[src/rtl/mul_reservation_station.sv]
// Reservation station in front of the multiplier: holds dispatched multiply ops,
// wakes operands from the CDB and issues one ready op to an idle multiplier.
module mul_reservation_station #(
  parameter int         DEPTH    = 3,
  parameter logic [2:0] TAG_BASE = 3'b101,
  parameter logic [2:0] NULL_TAG = 3'b000
) (
  input  logic       clk,
  input  logic       reset,
  input  logic       Disp_Valid,
  input  logic [2:0] Disp_Op1_Tag,
  input  logic [7:0] Disp_Op1_Val,
  input  logic [2:0] Disp_Op2_Tag,
  input  logic [7:0] Disp_Op2_Val,
  output logic       RS_Full,
  output logic [2:0] Disp_Tag,
  input  logic       CDB_Valid,
  input  logic [2:0] CDB_Tag,
  input  logic [7:0] CDB_Data,
  input  logic       MUL_Status,
  output logic [2:0] MUL_Tag_ip,
  output logic [7:0] Source_Reg1,
  output logic [7:0] Source_Reg2,
  output logic [2:0] Occupancy
);

  logic [DEPTH-1:0] busy_r;
  logic [2:0]       q1_r [DEPTH];
  logic [7:0]       v1_r [DEPTH];
  logic [2:0]       q2_r [DEPTH];
  logic [7:0]       v2_r [DEPTH];
  logic             issued_r;
  logic [2:0]       tag_ip_r;
  logic [7:0]       src1_r;
  logic [7:0]       src2_r;
  logic [2:0]       occ_r;

  logic             alloc_found_s;
  logic [1:0]       alloc_idx_s;
  logic             dispatch_en_s;
  logic             issue_found_s;
  logic [1:0]       issue_idx_s;
  logic [7:0]       issue_v1_s;
  logic [7:0]       issue_v2_s;
  logic             issue_en_s;
  logic [DEPTH-1:0] busy_nxt_s;
  logic [2:0]       occ_nxt_s;

  // A pending operand takes the broadcast value when its producer tag is on the CDB;
  // a ready operand (or a NULL_TAG broadcast) is never overwritten.
  function automatic logic [10:0] resolve_op(input logic [2:0] tag, input logic [7:0] val,
                                             input logic cdb_v, input logic [2:0] cdb_t,
                                             input logic [7:0] cdb_d);
    logic [10:0] res;
    if (tag == NULL_TAG) begin
      res = {NULL_TAG, val};
    end else if (cdb_v && (tag == cdb_t)) begin
      res = {NULL_TAG, cdb_d};
    end else begin
      res = {tag, val};
    end
    return res;
  endfunction

  // Lowest-index free entry for the next dispatch.
  always_comb begin
    alloc_found_s = 1'b0;
    alloc_idx_s   = 2'd0;
    for (int i = DEPTH - 1; i >= 0; i--) begin
      if (!busy_r[i]) begin
        alloc_found_s = 1'b1;
        alloc_idx_s   = 2'(i);
      end else begin
        alloc_found_s = alloc_found_s;
      end
    end
  end

  assign RS_Full       = ~alloc_found_s;
  assign Disp_Tag      = TAG_BASE + {1'b0, alloc_idx_s};
  assign dispatch_en_s = Disp_Valid & alloc_found_s;

  // Lowest-index entry with both operands ready, taken from registered state only.
  always_comb begin
    issue_found_s = 1'b0;
    issue_idx_s   = 2'd0;
    issue_v1_s    = 8'd0;
    issue_v2_s    = 8'd0;
    for (int i = DEPTH - 1; i >= 0; i--) begin
      if (busy_r[i] && (q1_r[i] == NULL_TAG) && (q2_r[i] == NULL_TAG)) begin
        issue_found_s = 1'b1;
        issue_idx_s   = 2'(i);
        issue_v1_s    = v1_r[i];
        issue_v2_s    = v2_r[i];
      end else begin
        issue_found_s = issue_found_s;
      end
    end
  end

  // issued_r blocks the cycle after an issue, before the multiplier raises MUL_Status.
  assign issue_en_s = issue_found_s & ~MUL_Status & ~issued_r;

  // Next busy vector and its population count; issue and dispatch never hit the same entry.
  always_comb begin
    busy_nxt_s = busy_r;
    occ_nxt_s  = 3'd0;
    for (int i = 0; i < DEPTH; i++) begin
      if (issue_en_s && (issue_idx_s == 2'(i))) begin
        busy_nxt_s[i] = 1'b0;
      end else if (dispatch_en_s && (alloc_idx_s == 2'(i))) begin
        busy_nxt_s[i] = 1'b1;
      end else begin
        busy_nxt_s[i] = busy_r[i];
      end
      occ_nxt_s = occ_nxt_s + {2'b00, busy_nxt_s[i]};
    end
  end

  // Entry storage: dispatch capture with same-cycle forwarding, and CDB snoop of busy entries.
  always_ff @(posedge clk or posedge reset) begin
    if (reset) begin
      busy_r <= '0;
      for (int i = 0; i < DEPTH; i++) begin
        q1_r[i] <= NULL_TAG;
        v1_r[i] <= 8'd0;
        q2_r[i] <= NULL_TAG;
        v2_r[i] <= 8'd0;
      end
    end else begin
      busy_r <= busy_nxt_s;
      for (int i = 0; i < DEPTH; i++) begin
        if (dispatch_en_s && (alloc_idx_s == 2'(i))) begin
          {q1_r[i], v1_r[i]} <= resolve_op(Disp_Op1_Tag, Disp_Op1_Val, CDB_Valid, CDB_Tag, CDB_Data);
          {q2_r[i], v2_r[i]} <= resolve_op(Disp_Op2_Tag, Disp_Op2_Val, CDB_Valid, CDB_Tag, CDB_Data);
        end else if (busy_r[i]) begin
          {q1_r[i], v1_r[i]} <= resolve_op(q1_r[i], v1_r[i], CDB_Valid, CDB_Tag, CDB_Data);
          {q2_r[i], v2_r[i]} <= resolve_op(q2_r[i], v2_r[i], CDB_Valid, CDB_Tag, CDB_Data);
        end else begin
          q1_r[i] <= q1_r[i];
        end
      end
    end
  end

  // Issue port: one-cycle pulse of tag and operands, idle value otherwise.
  always_ff @(posedge clk or posedge reset) begin
    if (reset) begin
      issued_r <= 1'b0;
      tag_ip_r <= NULL_TAG;
      src1_r   <= 8'd0;
      src2_r   <= 8'd0;
      occ_r    <= 3'd0;
    end else begin
      issued_r <= issue_en_s;
      occ_r    <= occ_nxt_s;
      if (issue_en_s) begin
        tag_ip_r <= TAG_BASE + {1'b0, issue_idx_s};
        src1_r   <= issue_v1_s;
        src2_r   <= issue_v2_s;
      end else begin
        tag_ip_r <= NULL_TAG;
        src1_r   <= 8'd0;
        src2_r   <= 8'd0;
      end
    end
  end

  assign MUL_Tag_ip  = tag_ip_r;
  assign Source_Reg1 = src1_r;
  assign Source_Reg2 = src2_r;
  assign Occupancy   = occ_r;

endmodule

[config.mk]
export PLATFORM = ihp-sg13g2
export DESIGN_NAME = mul_reservation_station
export DESIGN_NICKNAME = d
export VERILOG_FILES = /design/src/rtl/mul_reservation_station.sv
export SDC_FILE = /design/constraint.sdc
export NUM_CORES = 1
export LEC_CHECK = 0
export BUFFER_PORTS_ARGS = -buffer_cell sg13g2_buf_2
export CORE_MARGIN = 25
export CORE_UTILIZATION = 30
export DETAILED_ROUTE_END_ITERATION = 6
export GPL_TIMING_DRIVEN = 0
export SLEW_MARGIN = 20
export SYNTH_ARGS = -nofsm -noshare
export SYNTH_HDL_FRONTEND = slang
export SYNTH_SLANG_ARGS = --single-unit
[constraint.sdc]
create_clock -name clk -period 5.28 [get_ports clk]
set_input_delay 0 -clock clk [delete_from_list [all_inputs] [get_ports clk]]
set_output_delay 0 -clock clk [all_outputs]
set_load 0.01 [all_outputs]
==> flow_metrics.py, run 1 <==
metrics = {
    "finish": {
        "layout-drive-gt1-share": 0.161,
        "seq_area_um2": 4410,
        "nFillCells": 1731,
        "layout_common_cells": "dfrbpq_1, buf_2, inv_1",
        "area_delta_synth_final_pct": 23.2,
        "multiInputGateArea_um2": 3260,
        "finalCoreUtilization": 0.383,
        "antennaDiodeCount": 0,
        "finalNetCount": 691,
        "fin_cells": 657,
        "mostFrequentLayoutCell": "dfrbpq_1",
    },
    "global_routing": {
        "grt_max_degree": 17,
        "grt_usage": 0.0553,
        "grt-ovfl-total": 0,
        "antenna_found_initial": 0,
        "grt_pass1_wl_um": 29600,
        "grt_pass1_vias": 4279,
    },
    "timing": {
        "tightest_slew_ns": 0.378,
        "max_freq_mhz": 491,
        "tns_ns": 0,
        "hold_violations": 0,
        "hold_slack_ns": 0.0216,
        "setup_viol": 0,
        "grt_setup_unrepaired": "false",
        "min_period_ns": 2.03,
        "maxSlewHeadroom": 0.849,
        "period_share": 0.385,
        "fin_skew_ns": 0.00369,
        "slew_viol_final": 0,
        "fanout_violations": 1,
    },
    "synthesis": {
        "synth_ff_type": "dfrbpq_1",
        "netlist_area_um2": 8410,
        "synth-seq-cells": 90,
        "seq_area_frac_synth": 0.524,
        "synth_nets": 556,
        "avgSynthCellArea_um2": 16.2,
        "synth_cells": 518,
        "yosys_warnings": 1,
        "synth_cell_types": 31,
    },
    "floorplan": {
        "fp.coreArea_um2": 27100,
        "die_w_um": 217,
        "row_count": 43,
        "die_area_um2": 47300,
        "taps": 0,
        "die_h_um": 217,
        "ioPinCount": 64,
        "start_util": 0.311,
    },
    "clock_network": {
        "ctsRootBufferMaster": "buf_8",
        "cts_sinks": 90,
        "clockBufferDepth": 2,
        "cts_setup_buffers": 0,
        "clk_pin_slew_ns": 0.03,
        "cts_buffers": 17,
        "clkLatencyLatePin_ns": 0.30,
        "cts_resized": 0,
        "cts.htree.levels": 4,
        "cts_tree": "done",
    },
    "place": {
        "place_congestion": 0.500,
        "io_buffers": 60,
        "dp_hpwl_um": 15200,
        "dp_cells": 610,
    },
    "critical_path": {
        "worst_ep_required_time_ns": 5.46,
        "r2r_slack_ns": 3.25,
        "worstSetupPathType": "flop to flop",
        "cp.arrival_ns": 2.21,
        "r2r_end": "busy_r[0]",
        "reg2reg_from": "q2_r[7]",
        "r2r.worst_path.cells": 9,
        "critPathCaptureType": "flop",
        "crit_fanout": 8,
        "start_kind": "flop",
    },
    "route": {
        "metal4_length_um": 590,
        "via_per_inst": 6.24,
        "drt_iter0_markers": 210,
        "ant_nets": 0,
        "drc": 0,
        "wl_per_cell_um": 29.7,
        "route.vias.total": 4097,
        "drt-pass1-iter-count": 4,
        "routedLengthmetal2_um": 9890,
        "wl_metal3_um": 9050,
        "wl_um": 19500,
    },
    "power_and_ir_drop": {
        "pwr_density_cell_nw_per_um2": 269,
        "p_leak_nw": 1100,
        "worst_ir_drop_vdd_uv": 3430,
        "p_total_mw": 2.79,
    },
    "outcome": {
        "violations": "fanout limit",
        "status": "finished with violations",
    },
    "min_path": {
        "hold_end": "v2_r[7]",
        "hold_class": "primary input to flop",
        "hold_start": "CDB_Data[7]",
        "min_path_cells": 3,
    },
    "flow_run": {
        "cap_violations": 0,
    },
}
logic make-up (layout without fill, tap and decap cells):
| logic type | after synthesis | count (layout) | synth area share |
|---|---|---|---|
| other | 2 | 2 | 0.00173 |
| XOR/XNOR | 21 | 21 | 0.0362 |
| AO/OA/AOI/OAI | 141 | 141 | 0.195 |
| flip-flops | 90 | 90 | 0.524 |
| buffers and inverters | 105 | 244 | 0.0870 |
| AND/OR/NAND/NOR | 159 | 159 | 0.156 |
metal layers:
metal / up-vias / share of wire / GRT usage
Metal5: - / 0 / 0
Metal4: 0 / 0.030 / 0.000826
Metal3: 86 / 0.46 / 0.0931
Metal2: 1872 / 0.51 / 0.131
Metal1: 2139 / - / -
stage by stage:
stage | instance area, um^2 | worst slack, ns
final | 10400 | 3.25
after global routing | 10400 | 3.10
after CTS | 10400 | 3.26
after detailed placement | 9190 | 3.51
after global placement | 8950 | 2.80
after floorplan | 8410 | 3.52
cells in the mapped netlist (all sizes together), types with 13 or more instances:
| master | number | area (um^2) |
|---|---|---|
| a21oi | 28 | 259 |
| xor2 | 15 | 218 |
| dfrbpq | 90 | 4410 |
| inv | 64 | 348 |
| buf | 41 | 383 |
| o21ai | 36 | 327 |
| nor2 | 58 | 425 |
| a221oi | 57 | 827 |
| nand2 | 43 | 312 |
| and2 | 13 | 118 |
| a22oi | 17 | 184 |
sequential cells by signal, summed over array words and instances, names as in the netlist:
register     flops
v2_r            24
issued_r         1
v1_r            24
q2_r             9
Source_Reg1      8
MUL_Tag_ip       2
Occupancy        2
busy_r           3
q1_r             9
Source_Reg2      8
worst max path at each step:
stage / start / cells after the start / slack (ns) / endpoint
global route: q2_r[7] / 9 / 3.10 / busy_r[0]
floorplan: reset / 1 / 3.52 / MUL_Tag_ip[0]
global placement: reset / 2 / 2.80 / Source_Reg1[6]
CTS: q2_r[7] / 9 / 3.26 / busy_r[0]
detailed placement: q2_r[6] / 9 / 3.51 / Source_Reg1[6]
finish: q2_r[7] / 9 / 3.25 / busy_r[0]
where the power goes:
part / total [mW] / internal (mW) / switching [mW]
registers: 1.41 / 1.31 / 0.0960
clock network: 0.668 / 0.456 / 0.211
logic: 0.714 / 0.305 / 0.408
total: 2.79 / 2.08 / 0.715
area by class of cell:
cell class,instances,share of cell area
tie cells,2,0.00140
plain buffers,41,0.0370
flip-flops and latches,90,0.426
repair buffers,116,0.113
clock buffers,17,0.0723
clock inverters,6,0.00315
multi-input cells,321,0.314
inverters,64,0.0336
worst max-delay path, stage by stage, from the launching register on:
cell and delay [ns]:
dfrbpq_1 0.20, nor3_1 0.23, and3_1 0.17, buf_2 0.11
buf_8 0.09, buf_1 0.22, buf_2 0.17, buf_1 0.22
a21oi_1 0.12, dlygate4sd3_1 0.39
timing repair:
| item | CTS | global route |
|---|---|---|
| setup endpoints to repair | 0 | 0 |
| endpoints found under the hold margin | 67 | 0 |
| hold buffers | 24 | 0 |
(Power assumes the default switching activity.)
==> run 2, diff against run 1 <==
==> constraint.sdc (replaced) <==
create_clock -name clk -period 1.9 [get_ports clk]
set_input_delay 0 -clock clk [delete_from_list [all_inputs] [get_ports clk]]
set_output_delay 0 -clock clk [all_outputs]
set_load 0.01 [all_outputs]
==> flow_metrics.py, run 2 (same netlist as run 1, synthesis figures left out) <==
metrics = {
    "floorplan": {
        "row_count": 43,
        "start_util": 0.311,
        "ioPinCount": 64,
        "taps": 0,
        "die_w_um": 217,
        "fp.coreArea_um2": 27100,
        "die_h_um": 217,
        "die_area_um2": 47300,
    },
    "critical_path": {
        "crit_path_top_delay_cell": "buf_1",
        "cp.arrival_ns": 1.86,
        "path_cells": "buf_4 > nor2b_1 > and3_1 > buf_2 > buf_8 > buf_1 > buf_2 > buf_1 > a22oi_1 > a21oi_1",
        "crit_fanout": 8,
        "slowest_delay_ns": 0.22,
        "start_kind": "flop",
        "cp_top_family": "buffers and inverters",
        "critPathCaptureType": "flop",
        "worstSetupPathType": "flop to flop",
        "crit_buf_inv": 6,
        "worst_ep_required_time_ns": 2.05,
    },
    "global_routing": {
        "grt_pass1_vias": 4278,
        "grt_usage": 0.0553,
        "grt-ovfl-total": 0,
        "grt_max_degree": 17,
        "grt_pass1_wl_um": 29600,
        "antenna_found_initial": 0,
    },
    "power_and_ir_drop": {
        "worst_ir_drop_vdd_uv": 9510,
        "pwr_density_cell_nw_per_um2": 748,
        "p_leak_nw": 1100,
        "p_total_mw": 7.75,
    },
    "timing": {
        "maxSlewHeadroom": 0.844,
        "slew_viol_final": 0,
        "tightest_slew_ns": 0.392,
        "hold_violations": 0,
        "period_share": 0.899,
        "min_period_ns": 1.71,
        "fin_skew_ns": 0.00415,
        "tns_ns": 0,
        "grt_setup_unrepaired": "false",
        "fanout_violations": 1,
        "setup_viol": 0,
        "max_freq_mhz": 585,
    },
    "finish": {
        "layout-drive-gt1-share": 0.163,
        "area_delta_synth_final_pct": 23.3,
        "fin_cells": 657,
        "mostFrequentLayoutCell": "dfrbpq_1",
        "reg_top3": "v1_r (24), v2_r (24)",
        "finalNetCount": 691,
        "antennaDiodeCount": 0,
        "layout_common_cells": "dfrbpq_1, buf_2, inv_1",
        "nFillCells": 1730,
    },
    "outcome": {
        "violations": "fanout limit",
        "status": "finished with violations",
    },
    "route": {
        "drt_iter0_markers": 185,
        "drc": 0,
        "ant_nets": 0,
        "wl_per_cell_um": 29.7,
        "via_per_inst": 6.27,
        "wl_um": 19500,
        "route.vias.total": 4122,
        "drt-pass1-iter-count": 5,
    },
    "flow_run": {
        "cap_violations": 0,
    },
    "place": {
        "io_buffers": 60,
        "dp_hpwl_um": 15200,
        "place_congestion": 0.500,
        "dp_cells": 610,
    },
    "clock_network": {
        "clockBufferDepth": 2,
        "cts_setup_buffers": 0,
        "cts_tree": "done",
        "ctsRootBufferMaster": "buf_8",
        "cts_buffers": 17,
        "clk_pin_slew_ns": 0.03,
        "cts_sinks": 90,
        "clkLatencyLatePin_ns": 0.30,
        "cts.htree.levels": 4,
    },
    "min_path": {
        "hold_class": "primary input to flop",
    },
}
run 2: final timing paths:
path | from | endpoint | slack, ns | cells past startpoint
hold reg to reg | v2_r[5] | Source_Reg2[5] | 0.29 | 2
setup reg to reg | busy_r[0] | Source_Reg2[6] | 0.19 | 10
hold / removal | CDB_Data[7] | v2_r[7] | 0.009 | 3
setup / recovery | busy_r[0] | Source_Reg2[6] | 0.19 | 10
min in group asynchronous | reset | v1_r[7] | 0.12 | 3
max in group asynchronous | reset | q1_r[6] | 1.11 | 5
run 2: timing repair:
action | 4_1_cts | 5_1_grt
hold endpoints to repair | 67 | 0
resized for setup | 0 | 1
endpoints found under the setup margin | 0 | 5
hold buffers | 24 | 0
run 2: power by group:
part / switching (mW) / total (mW) / internal, mW
Sequential: 0.269 / 3.92 / 3.65
Combinational: 1.13 / 1.98 / 0.843
Clock: 0.586 / 1.86 / 1.27
Total: 1.99 / 7.75 / 5.76
run 2: cell type report:
type	instances	area [um^2]	area share
clock buffers	17	749	0.0723
repair buffers	116	1170	0.113
flip-flops and latches	90	4410	0.425
multi-input cells	321	3260	0.315
plain buffers	41	383	0.0369
inverters	64	348	0.0336
clock inverters	6	32.7	0.00315
tie cells	2	14.5	0.00140
run 2: metrics by stage:
stage	area [um^2]	hold slack [ns]	setup WS, ns	util
after floorplan	8410	0.111	0.137	-
after global placement	8950	0.201	-0.580	0.331
after detailed placement	9190	0.202	0.134	0.339
after CTS	10400	0.00294	0.117	0.383
after global routing	10400	0.0115	0.0675	0.383
final	10400	0.00875	0.191	0.383
run 2: routing by layer:
layer	global-route usage	wire [um]	up-vias
Metal3	0.0931	9070	95
Metal1	-	-	2142
Metal2	0.131	9810	1880
Metal5	0	20	-
Metal4	0.000826	633	5
run 2: tightest hold or removal path, delay by kind of cell:
family,cells,cell delay (ns)
buffers and inverters,2,0.17
AOI/OAI and AO/OA,1,0.10
==> run 3, diff against run 2 <==
--- a/config.mk
+++ b/config.mk
@@ -9,7 +9,7 @@
 export CORE_MARGIN = 25
 export CORE_UTILIZATION = 30
 export DETAILED_ROUTE_END_ITERATION = 6
-export GPL_TIMING_DRIVEN = 0
+export RECOVER_POWER = 50
 export SLEW_MARGIN = 20
 export SYNTH_ARGS = -nofsm -noshare
 export SYNTH_HDL_FRONTEND = slang
==> flow_metrics.py, run 3 (same netlist as run 1, synthesis figures left out) <==
metrics = {
    "clock_network": {
        "cts.htree.levels": 4,
        "cts_setup_buffers": 0,
        "clkLatencyLatePin_ns": 0.31,
        "cts_tree": "done",
        "cts_buffers": 17,
        "cts_sinks": 90,
        "ctsRootBufferMaster": "buf_8",
        "clk_pin_slew_ns": 0.03,
        "clockBufferDepth": 2,
    },
    "floorplan": {
        "taps": 0,
        "die_h_um": 217,
        "die_w_um": 217,
        "start_util": 0.311,
        "row_count": 43,
        "ioPinCount": 64,
        "fp.coreArea_um2": 27100,
        "die_area_um2": 47300,
    },
    "global_routing": {
        "grt_usage": 0.0559,
        "grt_pass1_vias": 4217,
        "grt-ovfl-total": 0,
        "grt_max_degree": 17,
        "grt_pass1_wl_um": 30200,
        "antenna_found_initial": 0,
    },
    "power_and_ir_drop": {
        "p_switching_mw": 1.97,
        "worst_ir_drop_vdd_uv": 16800,
        "p_int_mw": 5.64,
        "p_clk_frac": 0.244,
        "comb_power_share": 0.240,
        "sw_frac_of_total": 0.259,
        "p_leak_nw": 1120,
        "seqPwrFrac": 0.516,
        "pwr_density_cell_nw_per_um2": 758,
    },
    "route": {
        "drt-pass1-iter-count": 4,
        "routedLengthmetal2_um": 10200,
        "route.vias.total": 4232,
        "drt_iter0_markers": 289,
        "top_layer": "Metal5",
        "ant_nets": 0,
        "wl_metal3_um": 8650,
        "drc": 0,
        "via_per_inst": 6.73,
        "metal4_length_um": 944,
        "wl_um": 19800,
        "wl_per_cell_um": 31.5,
    },
    "finish": {
        "area_delta_synth_final_pct": 19.4,
        "reg_top3": "v1_r (24), v2_r (24)",
        "layout-drive-gt1-share": 0.0986,
        "mostFrequentLayoutCell": "dfrbpq_1",
        "finalNetCount": 663,
        "final_area_um2": 10000,
        "nFillCells": 1707,
        "layout_common_cells": "dfrbpq_1, inv_1, buf_1",
        "antennaDiodeCount": 0,
    },
    "outcome": {
        "violations": "fanout limit",
        "status": "finished with violations",
    },
    "critical_path": {
        "worst_ep_required_time_ns": 2.05,
        "worstSetupStartpoint": "busy_r[0]",
        "crit_fanout": 8,
        "worstSetupPathType": "flop to flop",
        "reg2reg_from": "busy_r[0]",
        "start_kind": "flop",
        "critPathCaptureType": "flop",
        "cp.arrival_ns": 1.87,
        "r2r_slack_ns": 0.17,
    },
    "timing": {
        "fin_skew_ns": 0.0177,
        "tightest_slew_ns": 0.600,
        "min_period_ns": 1.73,
        "period_share": 0.910,
        "hold_violations": 0,
        "maxSlewHeadroom": 0.761,
        "max_freq_mhz": 578,
        "tns_ns": 0,
        "grt_setup_unrepaired": "false",
        "setup_viol": 0,
        "slew_viol_final": 0,
        "fanout_violations": 1,
        "setup_slack_ns": 0.171,
    },
    "min_path": {
        "hold_class": "primary input to flop",
        "hold_start": "CDB_Data[3]",
    },
    "place": {
        "dpl_worst_slack_ns": 0.267,
        "dp_hpwl_um": 15300,
        "place_congestion": 0.496,
        "io_buffers": 61,
        "placed_area_um2": 8890,
    },
    "flow_run": {
        "cap_violations": 0,
    },
}
-- run 3: per-layer routing --
layer | up-vias | global-route usage
Metal5 | - | 0
Metal4 | 6 | 0.000551
Metal3 | 151 | 0.0860
Metal2 | 2001 | 0.143
Metal1 | 2074 | -
-- run 3: layout make-up --
cell class,instances,area (um^2),share of cell area
sequential,90,4410,0.439
inverter,64,348,0.0347
clock inverter,6,32.7,0.00325
multi-input combinational,321,3260,0.324
tie,2,14.5,0.00145
timing repair buffer,129,1240,0.123
clock buffer,17,749,0.0746
-- run 3: critical path: stages, from the launching register on --
cell and delay [ns]:
dfrbpq_1 0.21, buf_1 0.17, nand4_1 0.38, o21ai_1 0.61, a221oi_1 0.22
-- run 3: path summary, 6_finish.rpt --
path	end	cells past startpoint
worst max-delay path	v1_r[7]	4
worst min-delay path	v1_r[19]	3
worst max register to register	v1_r[7]	4
worst min register to register	Source_Reg2[1]	2
max in group asynchronous	Source_Reg1[3]	4
min in group asynchronous	v2_r[21]	2
-- run 3: stage by stage --
stage	total power, mW	std cells	util	hold WS [ns]
floorplan	5.15	518	-	0.111
global placement	5.69	581	0.328	0.200
detailed placement	5.75	581	0.328	0.205
CTS	7.66	628	0.372	0.0000301
global route	7.95	629	0.371	0.00476
finish	7.62	629	0.371	0.00580
-- run 3: power by group through the flow --
stage                     combinational (mW)  clock [mW]  sequential (mW)
after floorplan                         1.23           0             3.92
after global placement                  1.75           0             3.94
after detailed placement                1.80           0             3.95
after CTS                               1.85        1.88             3.93
after global routing                    2.02        1.95             3.98
final                                   1.82        1.86             3.93
-- run 3: repair_timing --
action,4_1_cts,5_1_grt
gates resized for setup,0,0
hold endpoints to repair,68,3
hold buffers,24,1
